**config.mk**
```make
export PLATFORM = asap7
export DESIGN_NAME = csi_packet_decoder
export DESIGN_NICKNAME = d
export VERILOG_FILES = /design/src/rtl/mipi_csi_pkg.sv /design/src/rtl/csi_crc16_byte4.sv /design/src/rtl/csi_packet_decoder.sv
export SDC_FILE = /design/constraint.sdc
export NUM_CORES = 1
export LEC_CHECK = 0
export BUFFER_PORTS_ARGS = -buffer_cell BUFx2_ASAP7_75t_R
export CAP_MARGIN = 20
export CORE_MARGIN = 1
export CORE_UTILIZATION = 45
export CORNER = BC
export DETAILED_ROUTE_END_ITERATION = 7
export GPL_ROUTABILITY_DRIVEN = 0
export PLACE_DENSITY = 0.66
export SLEW_MARGIN = 20
export SYNTH_ARGS = -nofsm -noshare
export SYNTH_HDL_FRONTEND = slang
export SYNTH_SLANG_ARGS = --single-unit
export TNS_END_PERCENT = 1
```
**constraint.sdc**
```tcl
# times in ps, capacitances in fF
create_clock -name clk_i -period 500 [get_ports clk_i]
set_clock_uncertainty 10 [all_clocks]
set_input_delay 25 -clock clk_i [delete_from_list [all_inputs] [get_ports clk_i]]
set_output_delay 25 -clock clk_i [all_outputs]
set_load 2 [all_outputs]
```
**src/rtl/mipi_csi_pkg.sv**
```systemverilog
// Shared CSI-2 receive definitions: data types, decoder states,
// header ECC column table, CRC constants and ECC helper.
package mipi_csi_pkg;

  localparam logic [5:0] DT_FSC   = 6'h00;
  localparam logic [5:0] DT_FEC   = 6'h01;
  localparam logic [5:0] DT_LSC   = 6'h02;
  localparam logic [5:0] DT_LEC   = 6'h03;
  localparam logic [5:0] DT_RAW8  = 6'h2A;
  localparam logic [5:0] DT_RAW10 = 6'h2B;

  localparam logic [15:0] CRC_SEED = 16'hFFFF;
  localparam logic [15:0] CRC_POLY = 16'h8408;

  typedef enum logic [1:0] {
    IDLE,
    PAYLOAD,
    CRC,
    DRAIN
  } state_t;

  // Parity contribution {P5..P0} of each header bit D[i]
  localparam logic [5:0] ECC_COL [0:23] = '{
    6'h07, 6'h0B, 6'h0D, 6'h0E, 6'h13, 6'h15,
    6'h16, 6'h19, 6'h1A, 6'h1C, 6'h23, 6'h25,
    6'h26, 6'h29, 6'h2A, 6'h2C, 6'h31, 6'h32,
    6'h34, 6'h38, 6'h1F, 6'h2F, 6'h37, 6'h3B
  };

  function automatic logic [5:0] ecc_calc(input logic [23:0] d);
    logic [5:0] p;
    p = '0;
    for (int i = 0; i < 24; i++) begin
      if (d[i]) p = p ^ ECC_COL[i];
    end
    return p;
  endfunction

endpackage

```
**src/rtl/csi_crc16_byte4.sv**
```systemverilog
// Combinational CRC-16 (reflected x^16+x^12+x^5+1) step over up to
// four bytes, byte0 first, each byte LSB-first; en[3] gates byte0.
module csi_crc16_byte4
  import mipi_csi_pkg::*;
(
  input  logic [15:0] crc_in,
  input  logic [31:0] data,
  input  logic [3:0]  en,
  output logic [15:0] crc_out
);

  always_comb begin
    crc_out = crc_in;
    for (int k = 0; k < 4; k++) begin
      if (en[3-k]) begin
        crc_out = crc_out ^ {8'h00, data[31-8*k -: 8]};
        for (int b = 0; b < 8; b++) begin
          crc_out = crc_out[0] ? ((crc_out >> 1) ^ CRC_POLY)
                               : (crc_out >> 1);
        end
      end
    end
  end

endmodule

```
**src/rtl/csi_packet_decoder.sv**
```systemverilog
// CSI-2 packet decoder: header ECC check/correct, short/long split,
// payload streaming with byte enables and payload CRC check.
module csi_packet_decoder
  import mipi_csi_pkg::*;
#(
  parameter int         MIPI_LANES   = 4,
  parameter logic [5:0] SHORT_DT_MAX = 6'h0F
) (
  input  logic        clk_i,
  input  logic        reset_i,
  input  logic        valid_i,
  input  logic [31:0] data_i,
  output logic        header_valid_o,
  output logic        header_short_o,
  output logic [1:0]  header_vc_o,
  output logic [5:0]  header_dt_o,
  output logic [15:0] header_wc_o,
  output logic        payload_valid_o,
  output logic [31:0] payload_data_o,
  output logic [3:0]  payload_byte_en_o,
  output logic        payload_last_o,
  output logic        crc_valid_o,
  output logic        err_crc_o,
  output logic        err_ecc_corrected_o,
  output logic        err_ecc_double_o,
  output logic        err_eot_o
);

  if (MIPI_LANES != 4) begin : g_lanes_chk
    $error("csi_packet_decoder: only MIPI_LANES=4 is supported");
  end

  state_t      state_q, state_d;
  logic [15:0] cnt_q, cnt_d;
  logic [15:0] crc_q, crc_d;
  logic [7:0]  crc_lo_q, crc_lo_d;
  logic        need1_q, need1_d;

  logic [7:0]  byte_w [4];
  logic [23:0] hdr_raw, hdr_fix;
  logic [5:0]  syn;
  logic        col_hit;
  logic        hdr_short;
  logic [3:0]  pay_en;
  logic        pay_last;
  logic [15:0] crc_step;

  logic        hv_d, hs_d, pv_d, pl_d;
  logic        cv_d, ec_d, cor_d, dbl_d, eot_d;
  logic [1:0]  vc_d;
  logic [5:0]  dt_d;
  logic [15:0] wc_d;
  logic [31:0] pd_d;
  logic [3:0]  be_d;

  assign byte_w[0] = data_i[31:24];
  assign byte_w[1] = data_i[23:16];
  assign byte_w[2] = data_i[15:8];
  assign byte_w[3] = data_i[7:0];

  assign hdr_raw   = {data_i[15:8], data_i[23:16], data_i[31:24]};
  assign syn       = ecc_calc(hdr_raw) ^ data_i[5:0];
  assign hdr_short = hdr_fix[5:0] <= SHORT_DT_MAX;

  always_comb begin
    hdr_fix = hdr_raw;
    col_hit = 1'b0;
    for (int i = 0; i < 24; i++) begin
      if (syn == ECC_COL[i]) begin
        hdr_fix[i] = ~hdr_raw[i];
        col_hit    = 1'b1;
      end
    end
  end

  assign pay_last = cnt_q <= 16'd4;

  always_comb begin
    unique case (1'b1)
      cnt_q > 16'd3:  pay_en = 4'b1111;
      cnt_q == 16'd3: pay_en = 4'b1110;
      cnt_q == 16'd2: pay_en = 4'b1100;
      default:        pay_en = 4'b1000;
    endcase
  end

  csi_crc16_byte4 u_crc (
    .crc_in  (crc_q),
    .data    (data_i),
    .en      (pay_en),
    .crc_out (crc_step)
  );

  always_comb begin
    state_d  = state_q;
    cnt_d    = cnt_q;
    crc_d    = crc_q;
    crc_lo_d = crc_lo_q;
    need1_d  = need1_q;
    hv_d     = 1'b0;
    hs_d     = header_short_o;
    vc_d     = header_vc_o;
    dt_d     = header_dt_o;
    wc_d     = header_wc_o;
    pv_d     = 1'b0;
    pd_d     = payload_data_o;
    be_d     = 4'b0000;
    pl_d     = 1'b0;
    cv_d     = 1'b0;
    ec_d     = 1'b0;
    cor_d    = 1'b0;
    dbl_d    = 1'b0;
    eot_d    = 1'b0;
    unique case (state_q)
      IDLE: begin
        if (valid_i) begin
          if (syn != 6'd0 && !col_hit && !$onehot(syn)) begin
            dbl_d   = 1'b1;
            state_d = DRAIN;
          end else begin
            cor_d   = syn != 6'd0;
            hv_d    = 1'b1;
            hs_d    = hdr_short;
            vc_d    = hdr_fix[7:6];
            dt_d    = hdr_fix[5:0];
            wc_d    = hdr_fix[23:8];
            cnt_d   = hdr_fix[23:8];
            crc_d   = CRC_SEED;
            need1_d = 1'b0;
            if (hdr_short)                   state_d = DRAIN;
            else if (hdr_fix[23:8] == 16'd0) state_d = CRC;
            else                             state_d = PAYLOAD;
          end
        end
      end
      PAYLOAD: begin
        if (!valid_i) begin
          eot_d   = 1'b1;
          state_d = IDLE;
        end else begin
          pv_d  = 1'b1;
          pd_d  = data_i;
          be_d  = pay_en;
          pl_d  = pay_last;
          crc_d = crc_step;
          cnt_d = pay_last ? 16'd0 : cnt_q - 16'd4;
          if (pay_last) begin
            // Bytes left over after the payload carry the CRC
            unique case (cnt_q[2:0])
              3'd1: begin
                cv_d    = 1'b1;
                ec_d    = {byte_w[2], byte_w[1]} != crc_step;
                state_d = DRAIN;
              end
              3'd2: begin
                cv_d    = 1'b1;
                ec_d    = {byte_w[3], byte_w[2]} != crc_step;
                state_d = DRAIN;
              end
              3'd3: begin
                crc_lo_d = byte_w[3];
                need1_d  = 1'b1;
                state_d  = CRC;
              end
              default: begin
                need1_d = 1'b0;
                state_d = CRC;
              end
            endcase
          end
        end
      end
      CRC: begin
        if (!valid_i) begin
          eot_d   = 1'b1;
          state_d = IDLE;
        end else begin
          cv_d    = 1'b1;
          ec_d    = need1_q ? ({byte_w[0], crc_lo_q} != crc_q)
                            : ({byte_w[1], byte_w[0]} != crc_q);
          state_d = DRAIN;
        end
      end
      DRAIN: begin
        if (!valid_i) state_d = IDLE;
      end
      default: state_d = IDLE;
    endcase
  end

  always_ff @(posedge clk_i or posedge reset_i) begin
    if (reset_i) begin
      state_q             <= IDLE;
      cnt_q               <= '0;
      crc_q               <= CRC_SEED;
      crc_lo_q            <= '0;
      need1_q             <= 1'b0;
      header_valid_o      <= 1'b0;
      header_short_o      <= 1'b0;
      header_vc_o         <= '0;
      header_dt_o         <= '0;
      header_wc_o         <= '0;
      payload_valid_o     <= 1'b0;
      payload_data_o      <= '0;
      payload_byte_en_o   <= '0;
      payload_last_o      <= 1'b0;
      crc_valid_o         <= 1'b0;
      err_crc_o           <= 1'b0;
      err_ecc_corrected_o <= 1'b0;
      err_ecc_double_o    <= 1'b0;
      err_eot_o           <= 1'b0;
    end else begin
      state_q             <= state_d;
      cnt_q               <= cnt_d;
      crc_q               <= crc_d;
      crc_lo_q            <= crc_lo_d;
      need1_q             <= need1_d;
      header_valid_o      <= hv_d;
      header_short_o      <= hs_d;
      header_vc_o         <= vc_d;
      header_dt_o         <= dt_d;
      header_wc_o         <= wc_d;
      payload_valid_o     <= pv_d;
      payload_data_o      <= pd_d;
      payload_byte_en_o   <= be_d;
      payload_last_o      <= pl_d;
      crc_valid_o         <= cv_d;
      err_crc_o           <= ec_d;
      err_ecc_corrected_o <= cor_d;
      err_ecc_double_o    <= dbl_d;
      err_eot_o           <= eot_d;
    end
  end

endmodule

```
==> impl_results.md, run 1 <==
- Worst path setup slack after routing: 15.0 ps
- Drt first pass iters: 5
- Post-CTS setup-driven buffer insertion count: 0
- Number of unique standard cell types used by synthesis: 46
- I/O Buffers: slightly above 100
- Net total in the final layout: 1424
- TritonCTS clock tree: built
- Category of the worst setup path capture point: register
- Clock latency on the worst-skew pair: 54 ps
- Max-slew violations: 0
- Category of the most critical setup path: reg2reg
- Maximum root-to-sink buffer count: 2
- Arrival time of the worst setup path: 525 ps
- Main flop type after synthesis: DFFASRHQNx1_ASAP7_75t_R
- Category of the worst setup path launch point: register
- Run status: finished, violations left
- Count of state elements after synthesis: approximately 110
- Slowest cell on the critical path: DFFASRHQNx1_ASAP7_75t_R
- Share of flip-flops with an asynchronous set or reset after synthesis: 1.00
- DPL Wire Length: just over 3000 um
- Overall routing resource usage: 0.113
- Commonest non-fill, non-tap cell in the layout: BUFx2_ASAP7_75t_R
- Sum Neg Setup Slack: 0 ps
- # H-tree levels: 3
- Cell area after synthesis: 155 um^2
- Diode insertion count for antenna repair: 0
- Root buffer cell: BUFx4_ASAP7_75t_R
- Top-Level Pins: 104
- Gr ovfl total: 0
- Ratio of final minimum period to clock period: 0.970
- Core utilization of the finished layout: 0.514
- Area of the placeable core: approximately 340 um^2
- Vias per std cell: 7.63
- Synthesized netlist cell count: 1153
- Maximum clock frequency: 2060 MHz
- Vias in the first global route: slightly above 10000
- Worst max-slew margin expressed relative to the limit: 0.254
- Tightest hold margin: -8.78 ps
- Initial Utilization: 0.457
- Mean routed wirelength per cell: 2.64 um
- Antenna violation net count after detailed routing: 0
- Count of yosys warnings during synthesis: 1
- Tightest Hold Check Type: in2async
- Failing checks: hold timing
- Num CTS Buffers: 9
- Final wirelength: roughly 4000 um
- Global-route wire length before repair: 5940 um
- Cells traversed along the worst timing path: XNOR2x1 -> XOR2x2 -> XNOR2x2 -> AND3x1 -> OAI21x1 -> AND4x1 -> XNOR2x2 -> NAND2x1 -> AND5x1 -> AND4x2 -> NOR2x1 -> OA21x2 -> XOR2x2 -> AND4x1 -> AOI21x1
- Maximum number of pins on one net before global-route repair: 57
- Required time of the critical path: 540 ps
- Area of the die: between 400 and 500 um^2
- Drt initial violations: approximately 240
- DIE WIDTH: around 21 um
- Hold Violations, Final: 6
- Placed Instances: about 1500
- Syn-to-layout area delta: 12.5%
- Measured slew at the worst slew-check pin: ~240 ps
- R2r startpoint: crc_q[1]
- Setup repair after global routing missed its margin: false
- Share of the yosys chip area belonging to registers: 0.271
- DRC errors left: 0
- Buf+Inv Stages, Crit Path: 0
- CTS clk-pin slew, worst paths: 24 ps
- Mapped Avg Cell Area: ~0.13 um^2
- Max-capacitance violation count: 0
- Number of placement rows: 68
- Setup violators final: 0
- Final instance count without filler cells: 1529
- Delay-heaviest family, CP: XOR/XNOR gates
- Die H: 20.6 um
- Slowest Stage Delay on Critical Path: around 57 ps
- Most frequent cells in the layout: 153 x BUFx2_ASAP7_75t_R, 149 x XNOR2x2_ASAP7_75t_R, 118 x INVx1_ASAP7_75t_R, 111 x DFFASRHQNx1_ASAP7_75t_R, 111 x TIEHIx1_ASAP7_75t_R
- First element of the critical path: crc_q[1]
- Share of cells above drive strength 1: 0.480
- Setup slack of the worst register-to-register path: 15 ps
- Clock sink count: 111
- Top fanout value on the critical path: 8
- Place WS: approximately 24 ps
- Shortest period the worst path allows: 485 ps
- Via count: 11660
[routing by layer]
layer	vias up	GRT usage	routed length [um]
M5	0	0.0247	102
M2	6618	0.271	1510
M6	0	0	0
M1	4175	-	-
M4	98	0.0198	404
M7	-	0	0
M3	769	0.233	2020
[path summary, 6_finish.rpt]
kind                                            to  depth (start not counted)
worst max-delay path                     err_crc_o                         15
min in group clk_i                     crc_lo_q[2]                          3
max in group asynchronous           header_dt_o[1]                          3
worst min-delay path            payload_data_o[18]                          2
worst min register to register           cnt_q[15]                          1
worst max register to register           err_crc_o                         15
[worst reg2reg max path, stage by stage, from the launching register on]
cell,delay (ps)
DFFASRHQNx1_ASAP7_75t_R,57
XNOR2x1_ASAP7_75t_R,35
XOR2x2_ASAP7_75t_R,49
XNOR2x2_ASAP7_75t_R,38
AND3x1_ASAP7_75t_R,18
OAI21x1_ASAP7_75t_R,9
AND4x1_ASAP7_75t_R,47
XNOR2x2_ASAP7_75t_R,45
NAND2x1_ASAP7_75t_R,14
AND5x1_ASAP7_75t_R,34
AND4x2_ASAP7_75t_R,33
NOR2x1_ASAP7_75t_R,14
OA21x2_ASAP7_75t_R,24
XOR2x2_ASAP7_75t_R,25
AND4x1_ASAP7_75t_R,24
AOI21x1_ASAP7_75t_R,7
[per-stage QoR]
stage               instance area (um^2)  hold WS (ps)
floorplan                            160          19.9
global placement                     169          32.4
detailed placement                   169          33.1
CTS                                  174       0.00840
global route                         175          1.28
finish                               175         -8.78
[what timing repair did]
action	4_1_cts	5_1_grt
gates resized for setup	0	0
endpoints found under the hold margin	44	4
hold buffers	45	4
[synth_stat cells (11+ instances only)]
library cell	n	area, um^2
AOI21x1_ASAP7_75t_R	23	2.68
BUFx2_ASAP7_75t_R	61	4.45
OA21x2_ASAP7_75t_R	81	8.27
AO21x1_ASAP7_75t_R	68	5.95
XNOR2x2_ASAP7_75t_R	149	23.9
DFFASRHQNx1_ASAP7_75t_R	111	42.1
AND4x1_ASAP7_75t_R	17	1.74
OR3x1_ASAP7_75t_R	25	2.19
AND2x2_ASAP7_75t_R	67	5.86
AND3x1_ASAP7_75t_R	47	4.11
OA211x2_ASAP7_75t_R	14	1.63
INVx1_ASAP7_75t_R	119	5.21
XOR2x2_ASAP7_75t_R	63	10.1
OR2x2_ASAP7_75t_R	57	4.99
NAND2x1_ASAP7_75t_R	59	5.16
AOI22x1_ASAP7_75t_R	14	2.04
OAI21x1_ASAP7_75t_R	15	1.75
XNOR2x1_ASAP7_75t_R	11	1.92
NOR2x1_ASAP7_75t_R	29	2.54
OR4x1_ASAP7_75t_R	20	2.04
[cells by family after synthesis]
logic type,after synthesis,synth area share
other,1,0.000282
buffers and inverters,193,0.0709
xor gates and xnor gates,227,0.236
adders and majority gates,1,0.00131
AOI/OAI and AO/OA,267,0.203
and+or+nand+nor,353,0.218
DFF,111,0.271
[flip-flops by register name (all words and copies together) (netlist names), 2 cells and up]
name,flops
state_q,2
header_dt_o,6
crc_q,16
header_vc_o,2
cnt_q,16
header_wc_o,16
crc_lo_q,8
payload_data_o,32
payload_byte_en_o,4
[final cells by class]
| cell class | instances | area, um^2 |
|---|---|---|
| clock buffers | 10 | 0.991 |
| clock inverters | 6 | 1.06 |
| fillers | 1773 | 165 |
| inverters | 120 | 5.29 |
| multi-input cells | 848 | 102 |
| flip-flops and latches | 111 | 42.1 |
| well taps | 136 | 3.97 |
| tie cells | 111 | 4.86 |
| repair buffers | 187 | 14.3 |
Power of run 1 is left out: the tool's default activity adds up to more than one toggle a clock period on the data nets, which glitch-free logic cannot reach.
==> run 2: changes to the inputs <==
--- a/config.mk
+++ b/config.mk
@@ -5,6 +5,7 @@
 export SDC_FILE = /design/constraint.sdc
 export NUM_CORES = 1
 export LEC_CHECK = 0
+export ABC_AREA = 1
 export BUFFER_PORTS_ARGS = -buffer_cell BUFx2_ASAP7_75t_R
 export CAP_MARGIN = 20
 export CORE_MARGIN = 1
==> impl_results.md, run 2 <==
- Vias in the first global route: 12595 (was 10074)
- Clock latency on the worst-skew pair: 53 ps (was 54 ps)
- Category of the worst setup path capture point: register (unchanged)
- Overall routing resource usage: 0.118 (was 0.113)
- Tightest Hold Check Type: in2async (unchanged)
- R2r startpoint: crc_q[1] (unchanged)
- Hold Violations, Final: 0 (was 6)
- Count of yosys warnings during synthesis: 1 (unchanged)
- Gr ovfl total: 0 (unchanged)
- Max-slew violations: 0 (unchanged)
- Num CTS Buffers: 9 (unchanged)
- Category of the most critical setup path: reg2reg (unchanged)
- Commonest non-fill, non-tap cell in the layout: INVx1_ASAP7_75t_R (was BUFx2_ASAP7_75t_R)
- Global-route wire length before repair: 7050 um (was 5940 um)
- Top-Level Pins: 104 (unchanged)
- Detail Route M4 WL: 416 um (was 404 um)
- Die H: 22.0 um (was 20.6 um)
- Measured slew at the worst slew-check pin: 177 ps (was 239 ps)
- Number of unique standard cell types used by synthesis: 40 (was 46)
- # H-tree levels: 3 (unchanged)
- Antenna violation net count after detailed routing: 0 (unchanged)
- Top fanout value on the critical path: 7 (was 8)
- Crit path capture: err_crc_o (unchanged)
- Leading area contributor after synthesis: DFFASRHQNx1_ASAP7_75t_R (unchanged)
- Run status: completed (was finished, violations left)
- Setup slack of the worst register-to-register path: 14 ps (was 15 ps)
- Initial Utilization: 0.458 (was 0.457)
- Syn-to-layout area delta: 12.1% (was 12.5%)
- CTS clk-pin slew, worst paths: 24 ps (about the same)
- Required time of the critical path: 530 ps (was 540 ps)
- Arrival time of the worst setup path: 516 ps (was 525 ps)
- TritonCTS clock tree: built (unchanged)
- Register bank with the most flops: payload_data_o (unchanged)
- Maximum root-to-sink buffer count: 2 (unchanged)
- Top-area cell type share of the netlist area: 0.234 (was 0.271)
- Sum Neg Setup Slack: 0 ps (unchanged)
- Total length of routed M3 wires: 2500 um (was 2020 um)
- Share of cells above drive strength 1: 0.282 (was 0.480)
- DRC errors left: 0 (unchanged)
- Area of the die: 483 um^2 (was 423 um^2)
- Max-capacitance violation count: 0 (unchanged)
- Maximum clock frequency: 2060 MHz (about the same)
- DPL Wire Length: 3880 um (was 3090 um)
- Final wirelength: 4720 um (was 4040 um)
- Clock sink count: 111 (unchanged)
- Most frequent cells in the layout: 206 x INVx1_ASAP7_75t_R, 157 x NOR2x1_ASAP7_75t_R, 143 x BUFx2_ASAP7_75t_R, 140 x NAND2x1_ASAP7_75t_R, 130 x XOR2x2_ASAP7_75t_R (was 153 x BUFx2_ASAP7_75t_R, 149 x XNOR2x2_ASAP7_75t_R, 118 x INVx1_ASAP7_75t_R, 111 x DFFASRHQNx1_ASAP7_75t_R, 111 x TIEHIx1_ASAP7_75t_R)
- Synthesized-area fraction occupied by and/or/nand/nor cells: 0.277 (was 0.218)
- Setup repair after global routing missed its margin: false (unchanged)
- Net total in the final layout: 1781 (was 1424)
- Top post-synthesis cells by area: DFFASRHQNx1_ASAP7_75t_R 23%, XOR2x2_ASAP7_75t_R 12%, OAI21x1_ASAP7_75t_R 7.9% (was DFFASRHQNx1_ASAP7_75t_R 27%, XNOR2x2_ASAP7_75t_R 15%, XOR2x2_ASAP7_75t_R 6.5%)
- First element of the critical path: crc_q[1] (unchanged)
- Drt initial violations: 229 (was 244)
- Share of the yosys chip area belonging to registers: 0.234 (was 0.271)
- Max FFs per register: 32 (unchanged)
- Synthesized-area fraction occupied by adder cells: 0.00114 (was 0.00131)
- I/O Buffers: 103 (unchanged)
- RR Endpoint: err_crc_o (unchanged)
- Number of placement rows: 73 (was 68)
- Vias per std cell: 7.33 (was 7.63)
- Depth of the worst register-to-register path: 23 (was 15)
- Maximum number of pins on one net before global-route repair: 58 (was 57)
- Cell area after synthesis: 180 um^2 (was 155 um^2)
- Main flop type after synthesis: DFFASRHQNx1_ASAP7_75t_R (unchanged)
- Mean routed wirelength per cell: 2.49 um (was 2.64 um)
- M2 Wirelength: 1660 um (was 1510 um)
- Shortest period the worst path allows: 486 ps (was 485 ps)
- Filler cell count: 2170 (was 1773)
- Setup violators final: 0 (unchanged)
- Xor/xnor share of the synthesized area: 0.157 (was 0.236)
- Compound-cell area share of the yosys netlist: 0.245 (was 0.203)
- Area of the placeable core: 393 um^2 (was 340 um^2)
- Root buffer cell: BUFx4_ASAP7_75t_R (unchanged)
- Most numerous cell types in the synthesized netlist: 208 x INVx1_ASAP7_75t_R, 157 x NOR2x1_ASAP7_75t_R, 141 x NAND2x1_ASAP7_75t_R (was 149 x XNOR2x2_ASAP7_75t_R, 119 x INVx1_ASAP7_75t_R, 111 x DFFASRHQNx1_ASAP7_75t_R)
- Synthesized netlist cell count: 1487 (was 1153)
- Category of the worst setup path launch point: register (unchanged)
- Mapped Avg Cell Area: 0.121 um^2 (was 0.135 um^2)
- Worst max-slew margin expressed relative to the limit: 0.448 (was 0.254)
- Share of flip-flops with an asynchronous set or reset after synthesis: 1.00 (unchanged)
- Count of state elements after synthesis: 111 (unchanged)
- Drt first pass iters: 4 (was 5)
- Dominant combinational cell family by area after synthesis: simple AND/OR/NAND/NOR gates (was XOR/XNOR gates)
- Most frequent cell after synthesis: INVx1_ASAP7_75t_R (was XNOR2x2_ASAP7_75t_R)
- Diode insertion count for antenna repair: 0 (unchanged)
- Ratio of final minimum period to clock period: 0.972 (was 0.970)
- Via count: 13901 (was 11660)
- DIE WIDTH: 22.0 um (was 20.6 um)
-- run 2: changes by cell type in the layout (fill, tap and decap cells not counted), sizes merged, moves of 56 or more --
cell / change
AOI21: +89
NOR2: +132
INV: +96
XNOR2: -122
OR2: -56
XOR2: +70
OAI21: +107
NAND2: +97
-- run 2: routing by layer --
metal	track usage	share of wire
M2	0.260	0.35
M3	0.262	0.53
M4	0.0183	0.088
M5	0.0287	0.031
M6	0	0
M7	0	0
-- run 2: how the worst min path moves through the flow --
stage                         endpoint  cells past startpoint
CTS                        crc_valid_o                      4
global placement      err_ecc_double_o                      2
floorplan             err_ecc_double_o                      1
global route        payload_data_o[14]                      4
finish                        cnt_q[2]                      4
detailed placement    err_ecc_double_o                      2
-- run 2: cell families after synthesis --
family	Yosys count
adder cells (fa/ha/maj)	1
XOR/XNOR	175
AO/OA/AOI/OAI	406
other	1
flip-flops	111
buffers and inverters	286
AND/OR/NAND/NOR	507
-- run 2: timing repair --
action / in CTS / in global routing
setup buffers: 0 / 12
endpoints found under the setup margin: 0 / 1
gates resized for setup: 0 / 4
hold buffers: 39 / 1
endpoints found under the hold margin: 59 / 1
-- run 2: layout make-up --
class,count,area (um^2),area share
well taps,146,4.26,0.0211
repair buffers,206,16.0,0.0794
clock buffers,12,1.62,0.00803
tie cells,111,4.86,0.0241
clock inverters,4,0.598,0.00297
flip-flops and latches,111,42.1,0.209
inverters,217,9.67,0.0480
multi-input cells,1089,122,0.608
-- run 2: critical path, stage by stage (launching register included) --
cell	delay (ps)
DFFASRHQNx1_ASAP7_75t_R	53
XOR2x2_ASAP7_75t_R	37
XOR2x2_ASAP7_75t_R	39
XOR2x2_ASAP7_75t_R	37
XOR2x1_ASAP7_75t_R	19
NAND2x1_ASAP7_75t_R	12
NAND2x1_ASAP7_75t_R	18
NAND3x1_ASAP7_75t_R	13
NAND2x2_ASAP7_75t_R	17
XNOR2x2_ASAP7_75t_R	28
NAND2x1_ASAP7_75t_R	14
NAND2x1_ASAP7_75t_R	16
NAND2x1_ASAP7_75t_R	12
NAND2x1_ASAP7_75t_R	16
INVx2_ASAP7_75t_R	13
OAI21x1_ASAP7_75t_R	17
NAND2x2_ASAP7_75t_R	19
NAND2x2_ASAP7_75t_R	10
AND3x1_ASAP7_75t_R	14
OAI21x1_ASAP7_75t_R	10
NOR2x1_ASAP7_75t_R	11
NAND3x1_ASAP7_75t_R	13
OAI21x1_ASAP7_75t_R	9
AOI21x1_ASAP7_75t_R	9
-- run 2: through the flow --
| step | std cells | util | setup slack [ps] | hold slack, ps | area [um^2] |
|---|---|---|---|---|---|
| after floorplan | 1597 | - | 44.7 | 14.3 | 185 |
| after global placement | 1828 | 0.497 | 18.8 | 35.3 | 195 |
| after detailed placement | 1828 | 0.497 | 17.1 | 35.5 | 195 |
| after CTS | 1883 | 0.510 | 11.0 | 0.171 | 200 |
| after global routing | 1896 | 0.513 | 1.99 | 0.198 | 202 |
| final | 1896 | 0.513 | 13.8 | 3.57 | 202 |
Power of run 2 is left out for the same reason.
